Note: the PDK is modified. The flow below ran on IHP SG13G2 with a modified .lib file, in which the cells' delays, pin capacitances and power were randomly rescaled. The results are therefore not those of the original IHP SG13G2. The other PDK files (.lef, .gds, wire RC) are unchanged.

<file path="src/rtl/two_pulses_pkg.sv">
// Shared types and defaults for the two-pulse sequence generator.
// Holds the FSM state encoding and the default gap-counter width.
package two_pulses_pkg;

   localparam int GAP_W_DEFAULT = 4;

   typedef enum logic [2:0] {
      IDLE    = 3'd0,
      X_OPEN  = 3'd1,
      GAP     = 3'd2,
      Y_PULSE = 3'd3,
      X_CLOSE = 3'd4,
      DONE    = 3'd5
   } state_t;

endpackage

</file>
<file path="src/rtl/pulse_gap_cnt.sv">
// Loadable down-counter with zero flag, used to time the idle gap between pulses.
// A load takes priority over a decrement, and the count holds at zero once it gets there.
module pulse_gap_cnt #(
   parameter int W = 4
) (
   input  logic         clk,
   input  logic         reset,
   input  logic         load,
   input  logic [W-1:0] load_val,
   input  logic         dec,
   output logic [W-1:0] cnt,
   output logic         zero
);

   // NOTE: sequential state is written with non-blocking assignments only, so every
   // flop samples the pre-edge values and simulation matches the synthesized hardware.
   always_ff @(posedge clk) begin
      if (reset) begin
         cnt <= '0;
      end else if (load) begin
         cnt <= load_val;
      end else if (dec && (cnt != '0)) begin
         cnt <= cnt - W'(1);
      end
   end

   assign zero = (cnt == '0);

endmodule

</file>
<file path="src/rtl/two_pulses_gen.sv">
// Emits x, k y pulses, x, each separated by a programmable gap, then a done pulse.
// Config is captured when start is accepted, and every output comes straight from a flop.
module two_pulses_gen
   import two_pulses_pkg::*;
#(
   parameter int GAP_W = GAP_W_DEFAULT
) (
   input  logic             clk,
   input  logic             reset,
   input  logic             start_i,
   input  logic [1:0]       y_cnt_i,
   input  logic [GAP_W-1:0] gap_i,
   output logic             x_o,
   output logic             y_o,
   output logic             busy_o,
   output logic             done_o
);

   state_t           state;
   logic [GAP_W-1:0] gap_cfg;
   logic [1:0]       y_rem;

   logic             gap_load;
   logic [GAP_W-1:0] gap_load_val;
   logic             gap_dec;
   logic [GAP_W-1:0] gap_cnt;
   logic             gap_zero;
   logic             advance;

   // The counter is loaded with gap-1, so the zero flag marks the last GAP cycle.
   // NOTE: every signal driven in always_comb gets a default first, so no path can
   // leave it unassigned and infer a latch.
   always_comb begin
      gap_load     = 1'b0;
      gap_load_val = gap_cfg - GAP_W'(1);
      gap_dec      = 1'b0;
      advance      = 1'b0;
      case (state)
         X_OPEN, Y_PULSE: begin
            gap_load = (gap_cfg != '0);
            advance  = (gap_cfg == '0);
         end
         GAP: begin
            gap_dec = 1'b1;
            advance = gap_zero;
         end
         default: ;
      endcase
   end

   pulse_gap_cnt #(.W(GAP_W)) u_gap_cnt (
      .clk      (clk),
      .reset    (reset),
      .load     (gap_load),
      .load_val (gap_load_val),
      .dec      (gap_dec),
      .cnt      (gap_cnt),
      .zero     (gap_zero)
   );

   always_ff @(posedge clk) begin
      if (reset) begin
         state   <= IDLE;
         gap_cfg <= '0;
         y_rem   <= 2'd0;
         x_o     <= 1'b0;
         y_o     <= 1'b0;
         busy_o  <= 1'b0;
         done_o  <= 1'b0;
      end else begin
         x_o    <= 1'b0;
         y_o    <= 1'b0;
         done_o <= 1'b0;
         case (state)
            IDLE, DONE: begin
               if (start_i) begin
                  state   <= X_OPEN;
                  gap_cfg <= gap_i;
                  y_rem   <= y_cnt_i;
                  x_o     <= 1'b1;
                  busy_o  <= 1'b1;
               end else begin
                  state  <= IDLE;
                  busy_o <= 1'b0;
               end
            end
            X_OPEN, Y_PULSE: begin
               if (!advance) begin
                  state <= GAP;
               end
            end
            GAP: ;
            X_CLOSE: begin
               state  <= DONE;
               busy_o <= 1'b0;
               done_o <= 1'b1;
            end
            default: begin
               state  <= IDLE;
               busy_o <= 1'b0;
            end
         endcase

         // Next pulse: another y while any remain, otherwise the closing x.
         if (advance) begin
            if (y_rem != 2'd0) begin
               state <= Y_PULSE;
               y_o   <= 1'b1;
               y_rem <= y_rem - 2'd1;
            end else begin
               state <= X_CLOSE;
               x_o   <= 1'b1;
            end
         end
      end
   end

endmodule

</file>
<file path="config.mk">
export PLATFORM = ihp-sg13g2
export DESIGN_NAME = two_pulses_gen
export DESIGN_NICKNAME = d
export VERILOG_FILES = /design/src/rtl/two_pulses_pkg.sv /design/src/rtl/pulse_gap_cnt.sv /design/src/rtl/two_pulses_gen.sv
export SDC_FILE = /design/constraint.sdc
export NUM_CORES = 1
export LEC_CHECK = 0
export BUFFER_PORTS_ARGS = -buffer_cell sg13g2_buf_2
export CAP_MARGIN = 0
export CORE_AREA = 30 30 93 96
export CTS_BUF_LIST = sg13g2_buf_4
export CTS_CLUSTER_DIAMETER = 150
export DETAILED_ROUTE_END_ITERATION = 7
export DIE_AREA = 0 0 123 126
export GPL_TIMING_DRIVEN = 0
export LIB_FILES = /design/modified/sg13g2_stdcell_typ_1p20V_25C.lib
export PLACE_DENSITY_LB_ADDON = 0.08
export SYNTH_ARGS = -nofsm -noshare
export SYNTH_HDL_FRONTEND = slang
export SYNTH_SLANG_ARGS = --single-unit
</file>
<file path="constraint.sdc">
create_clock -name clk -period 1.4 [get_ports clk]
set_input_delay 0.21 -clock clk [delete_from_list [all_inputs] [get_ports clk]]
set_output_delay 0.21 -clock clk [all_outputs]
set_load 0.01 [all_outputs]
</file>
<file path="ihp-sg13g2_excerpts/config.mk">
# Some lines of ihp-sg13g2/config.mk
# The design's config.mk overrides what is set with ?=.
export DONT_USE_CELLS += \
sg13g2_lgcp_1 \
sg13g2_sighold \
sg13g2_slgcp_1 \
sg13g2_dfrbp_2
export IO_PLACER_V ?= Metal2
export IO_PLACER_H ?= Metal3
export CORE_MARGIN ?= 17.5
export PLACE_DENSITY ?= 0.65
export MIN_ROUTING_LAYER    ?= Metal2
export MAX_ROUTING_LAYER    ?= Metal5
</file>
<file path="ihp-sg13g2_excerpts/tech.lef">
# Some lines of ihp-sg13g2/lef/sg13g2_tech.lef
LAYER Metal1
  TYPE ROUTING ;
  DIRECTION HORIZONTAL ;
  PITCH 0.42 ;
  WIDTH 0.16 ;
END Metal1
LAYER Metal2
  TYPE ROUTING ;
  DIRECTION VERTICAL ;
  PITCH 0.48 ;
  WIDTH 0.20 ;
END Metal2
LAYER Metal3
  TYPE ROUTING ;
  DIRECTION HORIZONTAL ;
  PITCH 0.42 ;
  WIDTH 0.20 ;
END Metal3
LAYER Metal4
  TYPE ROUTING ;
  DIRECTION VERTICAL ;
  PITCH 0.48 ;
  WIDTH 0.20 ;
END Metal4
LAYER Metal5
  TYPE ROUTING ;
  DIRECTION HORIZONTAL ;
  PITCH 0.42 ;
  WIDTH 0.20 ;
END Metal5
# Some lines of ihp-sg13g2/lef/sg13g2_stdcell.lef
SITE CoreSite
  CLASS CORE ;
  SIZE 0.48 BY 3.78 ;
END CoreSite
</file>
<file path="ihp-sg13g2_excerpts/setRC.tcl">
# Some lines of ihp-sg13g2/setRC.tcl
# Resistance in kohm and capacitance in pF, per um of wire. Final timing uses extracted values instead.
set_layer_rc -layer Metal2 -resistance 2.53519E-03 -capacitance 1.69121E-04
set_layer_rc -layer Metal3 -resistance 1.54329E-03 -capacitance 1.82832E-04
set_layer_rc -layer Metal4 -resistance 6.31424E-04 -capacitance 1.66454E-04
set_layer_rc -layer Metal5 -resistance 6.84051E-04 -capacitance 8.57431E-05
set_wire_rc -signal -resistance 2.07259E-03 -capacitance 1.73072E-04
set_wire_rc -clock -resistance 2.48603E-03 -capacitance 1.44812E-04
</file>
<file path="ihp-sg13g2_excerpts/modified/cells.lib">
/* Modified .lib (not the original IHP SG13G2 values) */
/* Excerpt of the modified library that the flow read. Cells: for some kinds of gate, the type with
   the most instances after synthesis. Some cells of the worst setup path after layout are included.
   Some of that path's arcs have their delay table, with only the index points near the path's slews
   and loads. Where several tables fit an arc's edges, the slowest sets its delay; tables that set
   no delay on this path are left out. Further tables are examples, with their first few index
   points only. Other cells, attributes and tables are omitted. */
/* /design/modified/sg13g2_stdcell_typ_1p20V_25C.lib (modified) */
library (sg13g2_stdcell_typ_1p20V_25C) {
  delay_model : table_lookup;
  capacitive_load_unit (1,pf);
  leakage_power_unit : "1pW";
  time_unit : "1ns";
  voltage_unit : "1V";
  nom_voltage : 1.2;
  power_lut_template (POWER_7x7ds1) {
    variable_1 : input_transition_time;
    variable_2 : total_output_net_capacitance;
  }
  lu_table_template (TIMING_DELAY_7x7ds1) {
    variable_1 : input_net_transition;
    variable_2 : total_output_net_capacitance;
  }
  power_lut_template (passive_POWER_7x1ds1) {
    variable_1 : input_transition_time;
  }
  cell (sg13g2_a21o_1) {
    area : 12.7008;
    pin (X) {
      direction : "output";
      function : "((A1*A2)+B1)";
      timing () {
        related_pin : "A1";
        timing_sense : positive_unate;
        timing_type : combinational;
        when : "!B1";
        cell_fall (TIMING_DELAY_7x7ds1) {
          index_1 ("0.0186, 0.0966");
          index_2 ("0.001, 0.0234");
          values ( \
            "0.126083, 0.213268", \
            "0.167022, 0.255135" \
          );
        }
      }
    }
    pin (A1) {
      direction : "input";
      capacitance : 0.00301651;
    }
    pin (A2) {
      direction : "input";
      capacitance : 0.00311615;
    }
    pin (B1) {
      direction : "input";
      capacitance : 0.00292111;
    }
  }
  cell (sg13g2_a21oi_1) {
    area : 9.072;
    cell_leakage_power : 84.713;
    pin (Y) {
      direction : "output";
      function : "!((A1*A2)+B1)";
      internal_power () {
        related_pin : "B1";
        rise_power (POWER_7x7ds1) {
          index_1 ("0.0186, 0.0966, 0.174");
          index_2 ("0.001, 0.0234, 0.039");
          values ( \
            "0.00182997, 0.00219508, 0.0021614", \
            "0.00178146, 0.00199201, 0.0020312", \
            "0.00190712, 0.00192954, 0.0019781" \
          );
        }
      }
    }
    pin (A1) {
      direction : "input";
      capacitance : 0.00334545;
    }
    pin (A2) {
      direction : "input";
      capacitance : 0.00338493;
    }
    pin (B1) {
      direction : "input";
      capacitance : 0.0031949;
    }
  }
  cell (sg13g2_and2_1) {
    area : 9.072;
    cell_leakage_power : 72.9333;
    pin (X) {
      direction : "output";
      function : "(A*B)";
    }
    pin (A) {
      direction : "input";
      capacitance : 0.00241543;
    }
    pin (B) {
      direction : "input";
      capacitance : 0.00240931;
    }
  }
  cell (sg13g2_and4_1) {
    area : 14.5152;
    pin (X) {
      direction : "output";
      function : "(A*B*C*D)";
      timing () {
        related_pin : "D";
        timing_sense : positive_unate;
        timing_type : combinational;
        cell_fall (TIMING_DELAY_7x7ds1) {
          index_1 ("0.0186, 0.0966");
          index_2 ("0.001, 0.0234");
          values ( \
            "0.0989219, 0.177204", \
            "0.151211, 0.230137" \
          );
        }
      }
    }
    pin (A) {
      direction : "input";
      capacitance : 0.00225128;
    }
    pin (B) {
      direction : "input";
      capacitance : 0.002371;
    }
    pin (C) {
      direction : "input";
      capacitance : 0.00236663;
    }
    pin (D) {
      direction : "input";
      capacitance : 0.00237419;
    }
  }
  cell (sg13g2_buf_1) {
    area : 7.2576;
    cell_leakage_power : 98.1821;
    pin (X) {
      direction : "output";
      function : "A";
    }
    pin (A) {
      direction : "input";
      capacitance : 0.00203705;
    }
  }
  cell (sg13g2_buf_2) {
    area : 9.072;
    pin (X) {
      direction : "output";
      function : "A";
      timing () {
        related_pin : "A";
        timing_sense : positive_unate;
        timing_type : combinational;
        cell_fall (TIMING_DELAY_7x7ds1) {
          index_1 ("0.0186, 0.0966");
          index_2 ("0.001, 0.0468");
          values ( \
            "0.0677629, 0.13605", \
            "0.108035, 0.177765" \
          );
        }
      }
    }
    pin (A) {
      direction : "input";
      capacitance : 0.00235733;
    }
  }
  cell (sg13g2_dfrbpq_1) {
    area : 48.9888;
    cell_leakage_power : 311.415;
    pin (Q) {
      direction : "output";
      function : "IQ";
    }
    pin (CLK) {
      direction : "input";
      capacitance : 0.00240962;
      internal_power () {
        rise_power (passive_POWER_7x1ds1) {
          index_1 ("0.0186, 0.0966");
          values ( \
            "0.00839557, 0.00810198" \
          );
        }
      }
    }
    pin (D) {
      direction : "input";
      capacitance : 0.00123507;
    }
    pin (RESET_B) {
      direction : "input";
      capacitance : 0.00442539;
    }
    ff (IQ,IQN) {
      clear : "RESET_B'";
      clocked_on : "CLK";
      next_state : "D";
    }
  }
  cell (sg13g2_dfrbpq_2) {
    area : 50.8032;
    pin (Q) {
      direction : "output";
      function : "IQ";
      timing () {
        related_pin : "CLK";
        timing_sense : non_unate;
        timing_type : rising_edge;
        cell_fall (TIMING_DELAY_7x7ds1) {
          index_1 ("0.0186, 0.0966, 0.174");
          index_2 ("0.001, 0.0468, 0.078");
          values ( \
            "0.203491, 0.279586, 0.322358", \
            "0.249335, 0.325342, 0.368161", \
            "0.280219, 0.35622, 0.399044" \
          );
        }
      }
    }
    pin (CLK) {
      direction : "input";
      capacitance : 0.00241778;
    }
    pin (D) {
      direction : "input";
      capacitance : 0.00123825;
    }
    pin (RESET_B) {
      direction : "input";
      capacitance : 0.00446373;
    }
    ff (IQ,IQN) {
      clear : "RESET_B'";
      clocked_on : "CLK";
      next_state : "D";
    }
  }
  cell (sg13g2_inv_1) {
    area : 5.4432;
    cell_leakage_power : 46.6224;
    pin (Y) {
      direction : "output";
      function : "!(A)";
      timing () {
        related_pin : "A";
        timing_sense : negative_unate;
        timing_type : combinational;
        cell_rise (TIMING_DELAY_7x7ds1) {
          index_1 ("0.0186, 0.0966, 0.174");
          index_2 ("0.001, 0.0234");
          values ( \
            "0.0310527, 0.128194", \
            "0.0601484, 0.192342", \
            "0.0746835, 0.243155" \
          );
        }
      }
    }
    pin (A) {
      direction : "input";
      capacitance : 0.00298215;
    }
  }
  cell (sg13g2_nand2_1) {
    area : 7.2576;
    cell_leakage_power : 76.3709;
    pin (Y) {
      direction : "output";
      function : "!(A*B)";
      timing () {
        related_pin : "A";
        timing_sense : negative_unate;
        timing_type : combinational;
        cell_rise (TIMING_DELAY_7x7ds1) {
          index_1 ("0.0186, 0.0966");
          index_2 ("0.001, 0.0234");
          values ( \
            "0.031578, 0.120736", \
            "0.0607508, 0.180023" \
          );
        }
      }
      internal_power () {
        related_pin : "B";
        rise_power (POWER_7x7ds1) {
          index_1 ("0.0186, 0.0966");
          index_2 ("0.001, 0.0234, 0.039");
          values ( \
            "0.00164961, 0.00177438, 0.00175351", \
            "0.0015206, 0.00165926, 0.00166365" \
          );
        }
      }
    }
    pin (A) {
      direction : "input";
      capacitance : 0.00213559;
    }
    pin (B) {
      direction : "input";
      capacitance : 0.00220381;
    }
  }
  cell (sg13g2_nor2_1) {
    area : 7.2576;
    cell_leakage_power : 43.1202;
    pin (Y) {
      direction : "output";
      function : "!(A+B)";
      timing () {
        related_pin : "A";
        timing_sense : negative_unate;
        timing_type : combinational;
        cell_rise (TIMING_DELAY_7x7ds1) {
          index_1 ("0.0186, 0.0966, 0.174");
          index_2 ("0.001, 0.0234");
          values ( \
            "0.0566297, 0.233438", \
            "0.0885743, 0.275454", \
            "0.105932, 0.312115" \
          );
        }
      }
    }
    pin (A) {
      direction : "input";
      capacitance : 0.00316231;
    }
    pin (B) {
      direction : "input";
      capacitance : 0.00303582;
    }
  }
  cell (sg13g2_o21ai_1) {
    area : 9.072;
    cell_leakage_power : 98.7792;
    pin (Y) {
      direction : "output";
      function : "!((A1+A2)*B1)";
      timing () {
        related_pin : "A1";
        timing_sense : negative_unate;
        timing_type : combinational;
        cell_rise (TIMING_DELAY_7x7ds1) {
          index_1 ("0.0186, 0.0966, 0.174");
          index_2 ("0.001, 0.0234");
          values ( \
            "0.090236, 0.301896", \
            "0.12872, 0.345643", \
            "0.153743, 0.383083" \
          );
        }
      }
    }
    pin (A1) {
      direction : "input";
      capacitance : 0.00259609;
    }
    pin (A2) {
      direction : "input";
      capacitance : 0.00257226;
    }
    pin (B1) {
      direction : "input";
      capacitance : 0.00247142;
    }
  }
  cell (sg13g2_or3_1) {
    area : 12.7008;
    pin (X) {
      direction : "output";
      function : "(A+B+C)";
      timing () {
        related_pin : "A";
        timing_sense : positive_unate;
        timing_type : combinational;
        cell_fall (TIMING_DELAY_7x7ds1) {
          index_1 ("0.0186, 0.0966, 0.174");
          index_2 ("0.001, 0.0234");
          values ( \
            "0.230029, 0.359683", \
            "0.276753, 0.406675", \
            "0.309371, 0.441339" \
          );
        }
      }
    }
    pin (A) {
      direction : "input";
      capacitance : 0.00189379;
    }
    pin (B) {
      direction : "input";
      capacitance : 0.00184517;
    }
    pin (C) {
      direction : "input";
      capacitance : 0.00175425;
    }
  }
  cell (sg13g2_or3_2) {
    area : 14.5152;
    cell_leakage_power : 95.4156;
    pin (X) {
      direction : "output";
      function : "(A+B+C)";
    }
    pin (A) {
      direction : "input";
      capacitance : 0.00188755;
    }
    pin (B) {
      direction : "input";
      capacitance : 0.00184072;
    }
    pin (C) {
      direction : "input";
      capacitance : 0.0017496;
    }
  }
  cell (sg13g2_tiehi) {
    area : 7.2576;
    cell_leakage_power : 43.5496;
    pin (L_HI) {
      direction : "output";
      function : "1";
    }
  }
  cell (sg13g2_xor2_1) {
    area : 14.5152;
    cell_leakage_power : 110.89;
    pin (X) {
      direction : "output";
      function : "(A^B)";
      timing () {
        related_pin : "A";
        timing_sense : non_unate;
        timing_type : combinational;
        cell_rise (TIMING_DELAY_7x7ds1) {
          index_1 ("0.0186, 0.0966");
          index_2 ("0.001, 0.0234");
          values ( \
            "0.0640116, 0.207827", \
            "0.0952002, 0.243906" \
          );
        }
      }
    }
    pin (A) {
      direction : "input";
      capacitance : 0.00637725;
    }
    pin (B) {
      direction : "input";
      capacitance : 0.00570053;
    }
  }
}
</file>
The following results are with the modified .lib, not the original.
# Cells and area after synthesis, for the excerpt's cell types
[synth_cell_usage]
columns = ["cell", "count", "total_area_um2"]
rows = [
  ["nand2_1", 18, 130.6],
  ["dfrbpq_1", 17, 832.8],
  ["a21oi_1", 15, 136.1],
  ["o21ai_1", 8, 72.6],
  ["nor2_1", 7, 50.8],
  ["and2_1", 3, 27.2],
  ["or3_2", 2, 29.0],
  ["xor2_1", 2, 29.0],
  ["or3_1", 2, 25.4],
  ["buf_1", 2, 14.5],
  ["and4_1", 1, 14.5],
  ["a21o_1", 1, 12.7],
  ["buf_2", 1, 9.1],
  ["tiehi", 1, 7.3],
  ["inv_1", 1, 5.4],
  ["other types (12)", 21, 261.1],
  ["all cells", 102, 1658.2],
]

# Worst setup path after layout, arc by arc
# Extracted parasitics: loads include the wires, and delays are computed at the effective capacitance, not at the whole load.
[layout_launch]
kind = "reg-to-reg"
launch_clk_at_ns = 0.2017
[layout_path_arcs]
columns = ["cell", "arc", "edge_in_out", "wire_delay_in_ns", "input_transition_ns", "load_cap_pF", "cell_delay_ns"]
rows = [
  ["dfrbpq_2", "CLK->Q", "rise->fall", 0.0000, 0.0414, 0.0104, 0.2325],
  ["buf_1", "A->X", "fall->fall", 0.0001, 0.0362, 0.0048, 0.0770],
  ["buf_2", "A->X", "fall->fall", 0.0001, 0.0277, 0.0125, 0.0896],
  ["or2_1", "A->X", "fall->fall", 0.0001, 0.0350, 0.0076, 0.2039],
  ["a21o_1", "A1->X", "fall->fall", 0.0001, 0.0690, 0.0088, 0.1831],
  ["and4_1", "D->X", "fall->fall", 0.0000, 0.0592, 0.0096, 0.1562],
  ["or3_1", "A->X", "fall->fall", 0.0002, 0.0557, 0.0038, 0.2686],
  ["a21oi_1", "A1->Y", "fall->rise", 0.0000, 0.0628, 0.0017, 0.0901],
]
[layout_capture]
t_arrival_ns = 1.5032
t_required_ns = 1.4396
slack_ns = -0.0636

The following results are with the modified .lib, not the original.
==> parameters.txt <==
Parameter                              Value

Floorplan
  Die outline area    15,500 µm²
  Io pins    13
  Well tap count    0
  Initial standard-cell utilization of the core    41.4%
  FP Rows    17
  Height of the die    126 µm
  CORE AREA    4010 µm²
  Die width    123 µm

Synth
  Dominant cell type by area after synthesis    dfrbpq_1
  Post-synth cell types    27
  Mean area per synthesized cell    16.3 µm²
  Most repeated cell in the gate-level netlist after synthesis    nand2_1
  Dominant cells by area after synthesis    dfrbpq_1 (50%), a21oi_1 (8.2%), nand2_1 (7.9%), o21ai_1 (4.4%), nor2_1 (3.1%)
  Area share of the leading cell type in the synthesized netlist    50.2%
  Warnings, synthesis    1
  Leading post-synthesis cells by instance count    nand2_1 (18), dfrbpq_1 (17), a21oi_1 (15)
  Synthesized instance count    102
  Post-synthesis cell area    1660 µm²
  Flop and latch count out of synthesis    17
  Leading register cell type out of synthesis    dfrbpq_1
  Seq/Total Area, Yosys    50.2%

Timing
  Final total negative setup slack    -148 ps
  Top achievable clock speed    683 MHz
  Number of hold violations in the final report    0
  Number of max-fanout violations in the final report    0
  Clock period minus worst slack    1460 ps
  Final period util    105%
  Headroom to the max-slew limit    88.7%
  Setup WS post-layout    -63.6 ps
  Largest clock skew in the final design    2.38 ps
  Final worst hold slack    229 ps
  Transition at the pin with the smallest max-transition slack    284 ps
  Unrepaired setup endpoints after global routing    true
  Final Setup Violations    5
  Max-slew violations    0

Worst setup path
  Req. time, crit path    1440 ps
  Largest fanout on the critical path    3
  Critical Setup Path Class    reg -> reg
  Register-to-Register Path Depth    7
  R2r endpoint    u_gap_cnt.cnt[3]
  Cell Chain, Critical Path    buf_1 -> buf_2 -> or2_1 -> a21o_1 -> and4_1 -> or3_1 -> a21oi_1
  Startpoint of the worst register-to-register path    gap_cfg[2]
  Max stage delay on crit path    270 ps
  Cell at the slowest stage of the critical path    or3_1
  Worst reg-to-reg setup slack    -60 ps
  Endpoint kind of the worst setup timing path    flop
  CP Data Arrival Time    1500 ps
  Startpoint type of the worst setup path    flop

Detailed routing
  Residual DRC count    0
  Avg Vias per Cell    5.28
  Starting DRC count in detailed routing    25
  Number of nets with antenna violations after routing    0
  Iteration count of the initial detailed-routing pass    4
  Count of vias placed by the detailed router    845
  Average wire length per cell after detail routing    19.6 µm
  Final routed wirelength across all metal layers    3140 µm

Final layout
  Relative area change from synthesis to final layout    32.8%
  Post-route non-filler standard cell count    160
  Share of post-route cells with drive strength above 1    28.7%
  NumNets Final    168
  Diodes inserted    0
  Final non-filler cell area    2200 µm²

Clock tree
  Number of buffers created by CTS    5
  CTS HTree Levels    2
  Clock Latency Late Sink    200 ps
  CTS tree    built
  Clock Path Buffers    2
  Clock slew at reported path FFs    40 ps
  Num Clock Sinks    17
  Cts hold-fix bufs    0
  Root buffer cell    buf_4

GRT
  Overflow after GRT    0
  Metal4 track utilization from global routing    0%
  Metal3 Use GR    3.96%
  Vias in the first global route    780
  Maximum number of pins on one net before global-route repair    9
  Initial antenna violation count    0
  Aggregate global-route resource usage    2.65%
  Global-route wire length before repair    4510 µm
  Global route hottest layer    Metal2
  Metal2 usage in global routing    7.02%

Hold path
  Number of instances on the worst hold path    3
  Path type of the worst min-delay path    in -> reg
  Hold path startpoint    gap_i[0]
  Hold Crit Endpoint    gap_cfg[0]

Placement
  HPWL Detailed    2130 µm
  Placer Congestion    0.483
  Inst Count DP    132
  Area of placed instances    1900 µm²
  Number of buffers added on ports    11

Status
  Outcome    finished with violations
  Violated checks    setup timing

Flow run
  Max-capacitance violation count    0

Power and ir drop
  Peak supply drop    5.22 mV
  Total leakage power    90.8 nW
  Power density cells    741 nW/µm²
cell usage in the layout, fill, tap and decap left out, types with 2 or more instances in the layout:
| cell type | synthesis | final |
|---|---|---|
| nand2_2 | 0 | 4 |
| buf_4 | 0 | 5 |
| a21oi_2 | 0 | 2 |
| nand3_1 | 2 | 2 |
| nor2b_1 | 4 | 4 |
| tiehi | 1 | 17 |
| xor2_1 | 2 | 2 |
| inv_1 | 1 | 4 |
| nor2_2 | 0 | 2 |
| a22oi_1 | 4 | 4 |
| or3_1 | 2 | 2 |
| or3_2 | 2 | 2 |
| nor4_2 | 2 | 2 |
| dfrbpq_1 | 17 | 8 |
| nand2_1 | 18 | 14 |
| a21oi_1 | 15 | 13 |
| dfrbpq_2 | 0 | 9 |
| buf_8 | 1 | 2 |
| buf_2 | 1 | 15 |
| o21ai_1 | 8 | 8 |
| and2_1 | 3 | 2 |
| or2_1 | 2 | 2 |
| nor2_1 | 7 | 5 |
| buf_1 | 2 | 21 |
stage by stage:
stage / total power [mW] / utilization, % / setup WS, ps
after floorplan: 1.14 / - / 9.67
after global placement: 1.26 / 46.7 / -181
after detailed placement: 1.28 / 47.3 / -210
after CTS: 1.55 / 51.5 / -118
after global routing: 1.75 / 54.9 / -137
final: 1.63 / 54.9 / -63.6
layout make-up:
cell class,instances,area (µm²)
inverter,1,5.44
timing repair buffer,36,321
tie,17,123
clock buffer,5,72.6
buffer,2,14.5
fill,235,1810
clock inverter,3,16.3
sequential,17,849
multi-input combinational,79,800
timing repair:
item                                    CTS  global route
resized for setup                        10            18
pin swaps                                11            15
setup buffers                             7            15
endpoints found under the setup margin    8            10
gates cloned                              0             0
kinds of logic (layout without fill, tap and decap cells):
logic type | Yosys count | after routing | synth area share, %
buffers and inverters | 5 | 47 | 3.17
other | 1 | 17 | 0.438
AOI/OAI and AO/OA | 29 | 29 | 16.8
and+or+nand+nor | 47 | 47 | 26.7
xor gates and xnor gates | 3 | 3 | 2.63
DFF | 17 | 17 | 50.2
layer usage:
| metal | vias up | routed length (µm) |
|---|---|---|
| Metal2 | 354 | 1880 |
| Metal3 | 24 | 1190 |
| Metal4 | 0 | 72 |
| Metal1 | 467 | - |
| Metal5 | - | 0 |
flip-flops by register name, summed over array words and instances, names as in the netlist:
name,flops
busy_o,1
done_o,1
gap_cfg,4
y_o,1
u_gap_cnt.cnt,4
y_rem,2
state,3
x_o,1
worst max-delay path, delay by kind of cell (launching register included):
family | cells | cell delay, ps
simple gates | 3 | 630
buf+inv | 2 | 170
compound gates | 2 | 270
flops | 1 | 230
power breakdown:
group	switching (mW)	internal (mW)	total, mW
sequential	0.0827	0.669	0.751
clock	0.108	0.0938	0.202
combinational	0.371	0.307	0.678
total	0.562	1.07	1.63
worst max path at each step:
stage	start	endpoint	slack, ps
finish	gap_cfg[2]	u_gap_cnt.cnt[3]	-60
detailed placement	state[0]	u_gap_cnt.cnt[3]	-210
CTS	gap_cfg[3]	x_o	-120
global route	gap_cfg[1]	x_o	-140
global placement	gap_cfg[3]	x_o	-180
floorplan	gap_cfg[3]	x_o	10
No activity file was read; power rests on OpenSTA's default activity.
